[src/rtl/sfir_pkg.sv]
// Shared definitions for the symmetric FIR core: default sizes, derived
// output width and latency, and the coefficient-reload state encoding.
package sfir_pkg;

  localparam int DSIZE_DEF = 16;
  localparam int NBTAP_DEF = 4;

  typedef enum logic [1:0] {
    ST_RUN   = 2'd0,
    ST_DRAIN = 2'd1,
    ST_LOAD  = 2'd2
  } sfir_state_e;

  // Full-precision output: pre-add grows one bit, multiply doubles, and the
  // NBTAP-way cascade adds clog2(NBTAP) bits of headroom.
  function automatic int sfir_osize(input int dsize, input int nbtap);
    return 2 * dsize + 1 + $clog2(nbtap);
  endfunction

  // Pair capture, pre-add, multiply, then one cascade add per tap.
  function automatic int sfir_lat(input int nbtap);
    return nbtap + 3;
  endfunction

endpackage

[src/rtl/sfir_if.sv]
// Sample, coefficient and result signals of the symmetric FIR core.
interface sfir_if
  import sfir_pkg::*;
#(
  parameter int DSIZE = DSIZE_DEF,
  parameter int NBTAP = NBTAP_DEF
);
  localparam int OSIZE = sfir_osize(DSIZE, NBTAP);

  logic signed [DSIZE-1:0] din;
  logic                    din_valid;
  logic                    din_ready;
  logic                    coef_load;
  logic                    coef_wr;
  logic signed [DSIZE-1:0] coef_in;
  logic signed [OSIZE-1:0] dout;
  logic                    dout_valid;

  modport slave (
    input  din, din_valid, coef_load, coef_wr, coef_in,
    output din_ready, dout, dout_valid
  );

  modport master (
    output din, din_valid, coef_load, coef_wr, coef_in,
    input  din_ready, dout, dout_valid
  );
endinterface

[src/rtl/sfir_tap.sv]
// One symmetric tap slice: pair capture, pre-add, multiply, a TAP_IDX-deep
// product delay that lines the product up with the cascade, and the
// cascade add. Valid bits travel alongside the data.
module sfir_tap
  import sfir_pkg::*;
#(
  parameter int DSIZE   = DSIZE_DEF,
  parameter int OSIZE   = sfir_osize(DSIZE_DEF, NBTAP_DEF),
  parameter int TAP_IDX = 0
) (
  input  logic                    clk,
  input  logic                    rst_n,
  input  logic                    vld_i,
  input  logic signed [DSIZE-1:0] a_i,
  input  logic signed [DSIZE-1:0] b_i,
  input  logic signed [DSIZE-1:0] coef_i,
  input  logic signed [OSIZE-1:0] sum_i,
  output logic signed [OSIZE-1:0] sum_o,
  output logic                    vld_o,
  output logic                    busy_o
);
  localparam int AW = DSIZE + 1;
  localparam int PW = 2 * DSIZE + 1;

  logic signed [DSIZE-1:0] a_p1, b_p1;
  logic signed [AW-1:0]    pre_p2;
  logic signed [PW-1:0]    prod_p3 [0:TAP_IDX];
  logic signed [OSIZE-1:0] sum_p4;
  logic                    vld_p1, vld_p2, vld_p4;
  logic [TAP_IDX:0]        vld_p3;

  function automatic logic signed [AW-1:0] pre_add(input logic signed [DSIZE-1:0] a,
                                                   input logic signed [DSIZE-1:0] b);
    return AW'(a) + AW'(b);
  endfunction

  function automatic logic signed [PW-1:0] mul(input logic signed [AW-1:0] p,
                                               input logic signed [DSIZE-1:0] c);
    return PW'(p) * PW'(c);
  endfunction

  function automatic logic signed [OSIZE-1:0] acc(input logic signed [OSIZE-1:0] s,
                                                  input logic signed [PW-1:0] p);
    return s + OSIZE'(p);
  endfunction

  // Free-running datapath; only entries tagged valid are meaningful.
  always_ff @(posedge clk) begin
    // p1: symmetric pair
    a_p1 <= a_i;
    b_p1 <= b_i;
    // p2: pre-add
    pre_p2 <= pre_add(a_p1, b_p1);
    // p3: multiply, then delay by tap position
    prod_p3[0] <= mul(pre_p2, coef_i);
    for (int i = 1; i <= TAP_IDX; i++) prod_p3[i] <= prod_p3[i-1];
    // p4: cascade add
    sum_p4 <= acc(sum_i, prod_p3[TAP_IDX]);
  end

  // Valid bits follow the data stage for stage.
  always_ff @(posedge clk) begin
    if (!rst_n) begin
      vld_p1 <= 1'b0;
      vld_p2 <= 1'b0;
      vld_p3 <= '0;
      vld_p4 <= 1'b0;
    end else begin
      vld_p1    <= vld_i;
      vld_p2    <= vld_p1;
      vld_p3[0] <= vld_p2;
      for (int i = 1; i <= TAP_IDX; i++) vld_p3[i] <= vld_p3[i-1];
      vld_p4    <= vld_p3[TAP_IDX];
    end
  end

  assign sum_o  = sum_p4;
  assign vld_o  = vld_p4;
  assign busy_o = vld_p1 | vld_p2 | (|vld_p3);

endmodule

[src/rtl/sfir_symmetric_core.sv]
// Even-symmetric systolic FIR core with a valid-gated sample history and a
// coefficient reload sequence that drains in-flight samples before the
// live coefficient set is swapped in one cycle.
module sfir_symmetric_core
  import sfir_pkg::*;
#(
  parameter int DSIZE = DSIZE_DEF,
  parameter int NBTAP = NBTAP_DEF
) (
  input  logic    clk,
  input  logic    rst_n,
  sfir_if.slave   bus
);
  localparam int OSIZE = sfir_osize(DSIZE, NBTAP);
  localparam int LAT   = sfir_lat(NBTAP);
  localparam int NT    = 2 * NBTAP;
  localparam int NH    = NT - 1;
  localparam int IW    = $clog2(NBTAP);
  localparam int CW    = $clog2(LAT);

  sfir_state_e             state_q, state_d;
  logic [IW-1:0]           idx_q;
  logic [CW-1:0]           cnt_q;
  // Stored history plus the incoming sample form the 2*NBTAP-deep window,
  // so a sample's pairs are captured on the same edge it is accepted.
  logic signed [DSIZE-1:0] hist_q   [0:NH-1];
  logic signed [DSIZE-1:0] win      [0:NT-1];
  logic signed [DSIZE-1:0] coef_q   [0:NBTAP-1];
  logic signed [DSIZE-1:0] shadow_q [0:NBTAP-2];
  logic signed [OSIZE-1:0] casc     [0:NBTAP];
  logic [NBTAP-1:0]        tap_vld, tap_busy;
  logic signed [OSIZE-1:0] dout_q;
  logic                    dout_vld_q;
  logic                    accept, pipe_busy, drain_done, last_wr, out_en;

  assign bus.din_ready = (state_q == ST_RUN);
  assign accept        = bus.din_valid && bus.din_ready;
  assign pipe_busy     = (|tap_busy) || (|tap_vld);
  assign drain_done    = (cnt_q == CW'(LAT - 1)) && !pipe_busy;
  assign last_wr       = (state_q == ST_LOAD) && bus.coef_wr && (idx_q == IW'(NBTAP - 1));
  assign out_en        = tap_vld[NBTAP-1] && (state_q != ST_LOAD);

  // Sample window seen by the taps: newest sample first.
  always_comb begin
    win[0] = bus.din;
    for (int j = 1; j < NT; j++) win[j] = hist_q[j-1];
  end

  // History shifts only on accepted samples, so input gaps are invisible.
  always_ff @(posedge clk) begin
    if (!rst_n) begin
      for (int i = 0; i < NH; i++) hist_q[i] <= '0;
    end else if (accept) begin
      hist_q[0] <= bus.din;
      for (int i = 1; i < NH; i++) hist_q[i] <= hist_q[i-1];
    end
  end

  // Reload sequencing: RUN -> DRAIN on request, DRAIN -> LOAD once empty,
  // LOAD -> RUN on the last coefficient write.
  always_comb begin
    state_d = state_q;
    unique case (state_q)
      ST_RUN:   if (bus.coef_load) state_d = ST_DRAIN;
      ST_DRAIN: if (drain_done)    state_d = ST_LOAD;
      ST_LOAD:  if (last_wr)       state_d = ST_RUN;
      default:                     state_d = ST_RUN;
    endcase
  end

  // State register, drain counter and coefficient index.
  always_ff @(posedge clk) begin
    if (!rst_n) begin
      state_q <= ST_RUN;
      cnt_q   <= '0;
      idx_q   <= '0;
    end else begin
      state_q <= state_d;
      if (state_q != ST_DRAIN)          cnt_q <= '0;
      else if (cnt_q != CW'(LAT - 1))   cnt_q <= cnt_q + CW'(1);
      if (state_q == ST_LOAD && bus.coef_wr) idx_q <= last_wr ? '0 : idx_q + IW'(1);
    end
  end

  // Writes land in the shadow set; the final write publishes the whole set.
  always_ff @(posedge clk) begin
    if (!rst_n) begin
      for (int i = 0; i < NBTAP; i++)     coef_q[i]   <= '0;
      for (int i = 0; i < NBTAP - 1; i++) shadow_q[i] <= '0;
    end else if (state_q == ST_LOAD && bus.coef_wr) begin
      if (last_wr) begin
        for (int i = 0; i < NBTAP - 1; i++) coef_q[i] <= shadow_q[i];
        coef_q[NBTAP-1] <= bus.coef_in;
      end else begin
        shadow_q[idx_q] <= bus.coef_in;
      end
    end
  end

  assign casc[0] = '0;

  for (genvar k = 0; k < NBTAP; k++) begin : g_tap
    sfir_tap #(
      .DSIZE   (DSIZE),
      .OSIZE   (OSIZE),
      .TAP_IDX (k)
    ) u_tap (
      .clk    (clk),
      .rst_n  (rst_n),
      .vld_i  (accept),
      .a_i    (win[k]),
      .b_i    (win[NT-1-k]),
      .coef_i (coef_q[k]),
      .sum_i  (casc[k]),
      .sum_o  (casc[k+1]),
      .vld_o  (tap_vld[k]),
      .busy_o (tap_busy[k])
    );
  end

  // Output register: holds its value between results, silent during LOAD.
  always_ff @(posedge clk) begin
    if (!rst_n) begin
      dout_q     <= '0;
      dout_vld_q <= 1'b0;
    end else begin
      dout_vld_q <= out_en;
      if (out_en) dout_q <= casc[NBTAP];
    end
  end

  assign bus.dout       = dout_q;
  assign bus.dout_valid = dout_vld_q;

endmodule

[src/flat_wrapper.sv]
// flat-port wrapper written by rule: the top's interface ports become plain ports
module sfir_symmetric_core_flat import sfir_pkg::*;
#(
  parameter int DSIZE = DSIZE_DEF,
  parameter int NBTAP = NBTAP_DEF
)
  (clk, rst_n, bus_din, bus_din_valid, bus_coef_load, bus_coef_wr, bus_coef_in, bus_din_ready, bus_dout, bus_dout_valid);
  sfir_if #(.DSIZE(DSIZE), .NBTAP(NBTAP)) bus_i ();
  input  logic clk;
  input  logic rst_n;
  input wire logic [$bits(bus_i.din)-1:0] bus_din;
  input wire logic [$bits(bus_i.din_valid)-1:0] bus_din_valid;
  input wire logic [$bits(bus_i.coef_load)-1:0] bus_coef_load;
  input wire logic [$bits(bus_i.coef_wr)-1:0] bus_coef_wr;
  input wire logic [$bits(bus_i.coef_in)-1:0] bus_coef_in;
  output wire logic [$bits(bus_i.din_ready)-1:0] bus_din_ready;
  output wire logic [$bits(bus_i.dout)-1:0] bus_dout;
  output wire logic [$bits(bus_i.dout_valid)-1:0] bus_dout_valid;
  assign bus_i.din = bus_din;
  assign bus_i.din_valid = bus_din_valid;
  assign bus_i.coef_load = bus_coef_load;
  assign bus_i.coef_wr = bus_coef_wr;
  assign bus_i.coef_in = bus_coef_in;
  assign bus_din_ready = bus_i.din_ready;
  assign bus_dout = bus_i.dout;
  assign bus_dout_valid = bus_i.dout_valid;
  sfir_symmetric_core #(.DSIZE(DSIZE), .NBTAP(NBTAP)) u_core (.clk(clk), .rst_n(rst_n), .bus(bus_i));
endmodule
[config.mk]
export PLATFORM = asap7
export DESIGN_NAME = sfir_symmetric_core_flat
export DESIGN_NICKNAME = d
export VERILOG_FILES = /design/src/rtl/sfir_pkg.sv /design/src/rtl/sfir_if.sv /design/src/rtl/sfir_tap.sv /design/src/rtl/sfir_symmetric_core.sv /design/src/flat_wrapper.sv
export SDC_FILE = /design/constraint.sdc
export NUM_CORES = 2
export LEC_CHECK = 0
export BUFFER_PORTS_ARGS = -buffer_cell BUFx2_ASAP7_75t_R
export CAP_MARGIN = 10
export CORE_ASPECT_RATIO = 0.5
export CORE_UTILIZATION = 64
export CORNER = BC
export CTS_CLUSTER_DIAMETER = 5
export CTS_CLUSTER_SIZE = 24
export DETAILED_ROUTE_END_ITERATION = 8
export GPL_ROUTABILITY_DRIVEN = 0
export PLACE_DENSITY = 0.93
export SYNTH_ARGS = -nofsm -noshare
export SYNTH_HDL_FRONTEND = slang
export SYNTH_SLANG_ARGS = --single-unit
[constraint.sdc]
# times in ps, capacitances in fF
create_clock -name clk -period 850 [get_ports clk]
set_input_delay 127.5 -clock clk [delete_from_list [all_inputs] [get_ports clk]]
set_output_delay 127.5 -clock clk [all_outputs]
set_load 1 [all_outputs]
# [Word-level counts from Yosys, hierarchy flattened]
# Memory sizes are Yosys's and may differ from the RTL's. A register that Yosys moved wholly into a read port is not among the register bits.
# Index checks and enable logic that the tools add are counted.
[word_totals] memories=7 reg_bits=344 wordCells=123 in_bits=37 output_inout_bits=37 mem_bits_rw=554
[mem_list] name="u_core.g_tap[3].u_tap.prod_p3" words=4 width=33 rd=4 rd_ports_with_merged_regs=0 write_ports=4 line_no="sfir_tap.sv:27" source="logic signed [PW-1:0] prod_p3 [0:TAP_IDX];"
[mem_list] name="u_core.hist_q" words=7 width=16 rd=7 rd_ports_with_merged_regs=1 write_ports=7 line_no="sfir_symmetric_core.sv:26" source="logic signed [DSIZE-1:0] hist_q [0:NH-1];"
[mem_list] name="u_core.g_tap[2].u_tap.prod_p3" words=3 width=33 rd=3 rd_ports_with_merged_regs=0 write_ports=3 line_no="sfir_tap.sv:27"
[mem_list] name="u_core.g_tap[1].u_tap.prod_p3" words=2 width=33 rd=2 rd_ports_with_merged_regs=0 write_ports=2 line_no="sfir_tap.sv:27"
[mem_list] name="u_core.coef_q" words=4 width=16 rd=4 rd_ports_with_merged_regs=0 write_ports=4 line_no="sfir_symmetric_core.sv:28" source="logic signed [DSIZE-1:0] coef_q [0:NBTAP-1];"
[mem_list] name="u_core.shadow_q" words=3 width=16 rd=3 rd_ports_with_merged_regs=0 write_ports=3 line_no="sfir_symmetric_core.sv:29" source="logic signed [DSIZE-1:0] shadow_q [0:NBTAP-2];"
[mem_list] name="1 more memories"
[classes] n_mux=31 n_addsub=9 reduce_logical=16 n_eq_ne=10 mul=4 bitwise=17
[op_table] operator="2-to-1 mux 16 bit" count=12
[op_table] operator="multiplier 17 x 16 -> 33 bit" count=4
[op_table] operator="adder 35 x 33 -> 35 bit" count=2
[op_table] operator="adder 16 x 16 -> 17 bit" count=4
[op_table] operator="adder 33 x 33 -> 34 bit" count=1
[op_table] operator="OR 1 bit" count=16
[op_table] operator="OR reduction 16 bit" count=1
[op_table] operator="2-to-1 mux 1 bit" count=13
[op_table] operator="OR reduction 4 bit" count=3
[op_table] operator="2-to-1 mux 2 bit" count=5
[op_table] operator="!= test 2 x 1 -> 1 bit, second input constant" count=3
[op_table] operator="case mux 2 bit (3 select lines)" count=1
[op_table] operator="logical AND 1 bit" count=5
[op_table] operator="== test 2 bit, second input constant" count=2
[op_table] operator="!= test 2 bit, second input constant" count=2
[op_table] operator="OR reduction 2 bit" count=2
[op_table] operator="adder 3 x 1 -> 3 bit, second input constant" count=1
[op_table] operator="== test 3 bit, second input constant" count=1
[op_table] operator="!= test 3 bit, second input constant" count=1
[op_table] operator="AND reduction 3 bit" count=1
[op_table] operator="OR reduction 3 bit" count=1
[op_table] operator="adder 2 x 1 -> 2 bit, second input constant" count=1
[op_table] operator="== test 2 x 1 -> 1 bit, second input constant" count=1
[op_table] operator="zero test 2 bit" count=1
[op_table] operator="3 further kinds" count=3

# [Logic depth before layout (Yosys ltp)]
[logic_depth] ltp_word=9 ltp_mapped=30 ltp_nobuf=28

# [Cells and area by module]
# Synthesis repeated with hierarchy kept, for this count alone.
[hier_totals] cells_unflattened=9454 hier_area_um2=1131.306
[by_module_without_submodules] module="sfir_tap at u_core.g_tap[3].u_tap" seq_area_each_um2=65.027 n_inst=1 cells_each=2140 area_each_um2=258.314
[by_module_without_submodules] module="sfir_tap at u_core.g_tap[2].u_tap" seq_area_each_um2=55.112 n_inst=1 cells_each=2061 area_each_um2=245.513
[by_module_without_submodules] module="sfir_tap at u_core.g_tap[1].u_tap" seq_area_each_um2=45.198 n_inst=1 cells_each=2031 area_each_um2=239.520
[by_module_without_submodules] module="sfir_tap at u_core.g_tap[0].u_tap" seq_area_each_um2=35.284 n_inst=1 cells_each=2035 area_each_um2=234.548
[by_module_without_submodules] module="sfir_symmetric_core" seq_area_each_um2=77.857 n_inst=1 cells_each=1187 area_each_um2=153.411

# [Worst setup path before layout]
# OpenSTA, ideal clock, no wires.
[synth_timing] path_kind="register to register" startpoint="memory u_core.coef_q[2][1] (netlist name)" endpoint="memory u_core.g_tap[2].u_tap.prod_p3[0][32] (netlist name)" path_slack_ps=125.4 path_stages_with_launch=25 path_buffers=2 required_time_ps=834.9 arrival_ps=709.6 setup_ps=15.1 synth_period_minus_slack_ps=724.6 path_cell_list="DFFHQNx1 > BUFx2 > BUFx2 > NOR2x1 > FAx1 > INVx1 > XNOR2x2 > AND3x1 > FAx1 > INVx1 > AND2x2 > FAx1 > INVx1 > FAx1 > INVx1 > NAND3x1 > AO21x1 > AO21x1 > AO21x1 > AO21x1 > OA211x2 > OA31x2 > OA21x2 > MAJx2 > XNOR2x2"
[synth_lines] item="from (decl)" line_no="sfir_symmetric_core.sv:28"
[synth_lines] item="to (decl)" line_no="sfir_tap.sv:27"

==> impl_metrics.env <==
export IMPL_fin_ws_ps=83.51
export IMPL_worst_setup_path_start_kind="flop"
export IMPL_postRouteAntennaNets=0
export IMPL_m3_length_mm=10.92
export IMPL_globalRouteOverflowTotal=0
export IMPL_cts_sinks=937
export IMPL_drc=0
export IMPL_fin_tns_setup_ps=0
export IMPL_critPathMaxFanout=14
export IMPL_post_route_cells_drive_above_1_share=0.2593
export IMPL_detail_route_iter0_violations=1856
export IMPL_path_class="reg2reg"
export IMPL_route_m4_wl_mm=3.831
export IMPL_die_width_um=59.20
export IMPL_timing_slew_headroom=0.01771
export IMPL_synth_ff_latch_count=937
export IMPL_outcome="finished, final reports clean"
export IMPL_max_clock_path_buffers=3
export IMPL_yosysUniqueCellTypes=53
export IMPL_timing_final_max_slew_violations=0
export IMPL_synth_area_per_cell_um2=0.1223
export IMPL_fp_dieArea_um2=1812
export IMPL_hold_class="reg2reg"
export IMPL_die_height_um=30.60
export IMPL_layout_nets=9503
export IMPL_share_of_the_clock_period_used_by_the_worst_path_after_layout=0.9018
export IMPL_routed_wire_length_per_instance_um=2.419
export IMPL_io_buffer_count=73
export IMPL_via_count=65100
export IMPL_i_o_pins=74
export IMPL_sequential_area_share_after_synthesis=0.2609
export IMPL_grt_max_degree=149
export IMPL_number_of_global_route_vias_before_repair=62320
export IMPL_post_synth_instance_area_um2=1047
export IMPL_routed_via_density=7.395
export IMPL_drt_wl_total_mm=21.29
export IMPL_cts_repair_resized=0
export IMPL_maxClockFrequency_mhz=1305
export IMPL_share_of_async_settable_or_async_resettable_flops_after_synthesis=0
export IMPL_worstMarginPinSlew_ps=314.3
export IMPL_dpl_hpwl_mm=16.23
export IMPL_ir_worst_vdd_mv=2.774
export IMPL_core_area_um2=1620
export IMPL_finalHoldViolations=0
export IMPL_timing_critical_path_arrival_ps=835
export IMPL_grt_first_pass_wirelength_mm=33.38
export IMPL_final_setup_viol_count=0
export IMPL_clk_pin_slew_ps=20
export IMPL_placement_setup_worst_slack_ps=90.64
export IMPL_rows=105
export IMPL_cts_root_buffer="BUFx16f_ASAP7_75t_R"
export IMPL_cts_htree_levels=3
export IMPL_worstSkewPairLatency_ps=83
export IMPL_clock_tree_from_tritoncts="built"
export IMPL_area_delta_synth_final_pct=4.341
export IMPL_fin_crit_ps=766.5
export IMPL_drt_pre_antenna_iters=6
export IMPL_post_synth_inst_count=8564
export IMPL_tritoncts_num_buffers=75
export IMPL_power_per_cell_area_nw_per_um2=3633
export IMPL_diodes=0
export IMPL_m2_wl_mm=6.101
export IMPL_synth_top_flop_cell="DFFHQNx1_ASAP7_75t_R"
export IMPL_leakage_uw=0.7920
export IMPL_critPathCaptureType="flop"
export IMPL_finalClockSkew_ps=14.83
export IMPL_initial_core_util=0.6465
export IMPL_crit_required_ps=918
export IMPL_max_cap_viol_count=0
export IMPL_setup_repair_after_global_routing_missed_its_margin="no"
export IMPL_globalRouteTotalUtil=0.1438
export IMPL_reg2reg_setup_slack_ps=84
export IMPL_postCtsSetupBuffers=0
export IMPL_yosys_warnings=2
export IMPL_holdBufCountCts=0
export IMPL_syn_nets=9642
==> registers in the layout, summed over array words and instances (netlist names) <==
| name | count |
|---|---|
| u_core.g_tap.u_tap.prod_p3 | 330 |
| u_core.g_tap.u_tap.sum_o | 137 |
| u_core.hist_q | 112 |
| u_core.g_tap.u_tap.pre_p2 | 68 |
| u_core.coef_q | 64 |
| u_core.g_tap.u_tap.a_p1 | 64 |
| u_core.g_tap.u_tap.b_p1 | 64 |
| u_core.shadow_q | 48 |
| u_core.bus.dout | 35 |
| u_core.g_tap.u_tap.vld_p3 | 4 |
| u_core.cnt_q | 3 |
| u_core.idx_q | 2 |
| u_core.state_q | 2 |
| u_core.bus.dout_valid | 1 |
| u_core.g_tap.u_tap.vld_p1 | 1 |
| u_core.g_tap.u_tap.vld_p2 | 1 |
| u_core.g_tap.u_tap.vld_o | 1 |
==> power by group <==
group / internal (µW) / total (µW) / switching [µW]
logic: 26.1 / 76.9 / 50.2
clock network: 1300 / 2180 / 882
registers: 1680 / 1710 / 31.7
==> critical path: stages (launching register included) <==
cell                  delay, ps
DFFHQNx1_ASAP7_75t_R         77
NOR2x1_ASAP7_75t_R           28
FAx1_ASAP7_75t_R             40
INVx1_ASAP7_75t_R            17
FAx1_ASAP7_75t_R             97
INVx1_ASAP7_75t_R            42
AND3x4_ASAP7_75t_R           30
FAx1_ASAP7_75t_R             52
XOR2x2_ASAP7_75t_R           35
FAx1_ASAP7_75t_R             77
INVx1_ASAP7_75t_R            32
FAx1_ASAP7_75t_R             26
INVx1_ASAP7_75t_R            15
NAND3x1_ASAP7_75t_R           8
AO21x1_ASAP7_75t_R           18
AO21x1_ASAP7_75t_R           20
AO21x1_ASAP7_75t_R           17
AO21x1_ASAP7_75t_R           14
OA211x2_ASAP7_75t_R          28
OA31x2_ASAP7_75t_R           19
OA21x2_ASAP7_75t_R           18
MAJx2_ASAP7_75t_R            20
XNOR2x2_ASAP7_75t_R          22
==> layout make-up <==
| type | instances | area (µm²) |
|---|---|---|
| clock inverter | 54 | 17.22 |
| inverter | 2337 | 102.3 |
| multi-input combinational | 4918 | 644.2 |
| tap | 317 | 9.244 |
| sequential | 937 | 273.2 |
| timing repair buffer | 156 | 12.85 |
| clock buffer | 84 | 33.59 |
| fill | 5939 | 527.1 |
==> path summary, 6_finish.rpt <==
check | endpoint | cells past startpoint | start
max | u_core.g_tap[2].u_tap.prod_p3[0][32] | 22 | u_core.coef_q[2][6]
min | u_core.g_tap[3].u_tap.prod_p3[1][6] | 1 | u_core.g_tap[3].u_tap.prod_p3[0][6]
max reg2reg | u_core.g_tap[2].u_tap.prod_p3[0][32] | 22 | u_core.coef_q[2][6]
min reg2reg | u_core.g_tap[3].u_tap.prod_p3[1][6] | 1 | u_core.g_tap[3].u_tap.prod_p3[0][6]
==> per-layer routing <==
layer	track usage	part of all wire	vias to the layer above
M6	0	0.00089	0
M2	0.3124	0.29	36380
M7	0	0	-
M4	0.06637	0.18	415
M5	0.01861	0.020	22
M3	0.3040	0.51	5799
M1	-	-	22480
==> cells by family (layout without fill, tap and decap cells) <==
family                     count (synthesis)  after routing  share of synthesized area
buffers and inverters                   2709           2631                     0.1239
and+or+nand+nor                         2058           2058                     0.1747
adders and majority gates               1369           1369                     0.2440
DFF                                      937            937                     0.2609
xor gates and xnor gates                 785            785                     0.1203
AOI/OAI and AO/OA                        706            706                    0.07615
==> cell usage in the layout (no fill, tap or decap), types with 102 or more instances in the layout <==
master                instances
AND2x2_ASAP7_75t_R          175
AO21x1_ASAP7_75t_R          157
OR3x1_ASAP7_75t_R           117
DFFHQNx1_ASAP7_75t_R        937
OA211x2_ASAP7_75t_R         137
MAJx2_ASAP7_75t_R           328
INVx1_ASAP7_75t_R          2335
OR2x2_ASAP7_75t_R           248
OA21x2_ASAP7_75t_R          197
AND3x1_ASAP7_75t_R          102
NAND2x1_ASAP7_75t_R         223
FAx1_ASAP7_75t_R           1041
NOR2x1_ASAP7_75t_R         1093
AO22x1_ASAP7_75t_R          122
XOR2x2_ASAP7_75t_R          356
XNOR2x2_ASAP7_75t_R         421
==> cell usage after synthesis, drive strengths merged (14+ instances only) <==
cell type | count | area [µm²]
MAJ | 328 | 43.04
OR4 | 41 | 4.184
OR2 | 250 | 22.04
NOR2 | 1095 | 95.91
XOR2 | 356 | 57.10
AND3 | 105 | 9.317
OR3 | 119 | 10.42
AOI21 | 14 | 1.633
AO22 | 124 | 16.30
AND4 | 27 | 2.756
DFFHQN | 937 | 273.2
NAND2 | 224 | 19.65
OA211 | 137 | 15.98
OA21 | 197 | 20.11
AO21 | 159 | 13.92
XNOR2 | 429 | 68.92
FA | 1041 | 212.5
OAI21 | 28 | 3.266
BUF | 372 | 27.48
AND2 | 176 | 15.45
INV | 2337 | 102.3
==> through the flow <==
| stage | util | hold slack (ps) | std cells | power, µW | instance area [µm²] |
|---|---|---|---|---|---|
| floorplan | - | 28.16 | 8564 | 1826 | 1047 |
| global placement | 0.6431 | 28.22 | 8664 | 1840 | 1042 |
| detailed placement | 0.6432 | 28.38 | 8665 | 1842 | 1042 |
| CTS | 0.6746 | 13.62 | 8803 | 3968 | 1093 |
| global route | 0.6746 | 13.48 | 8803 | 4026 | 1093 |
| finish | 0.6746 | 17.75 | 8803 | 3969 | 1093 |
Power figures use the tool's default switching activity.
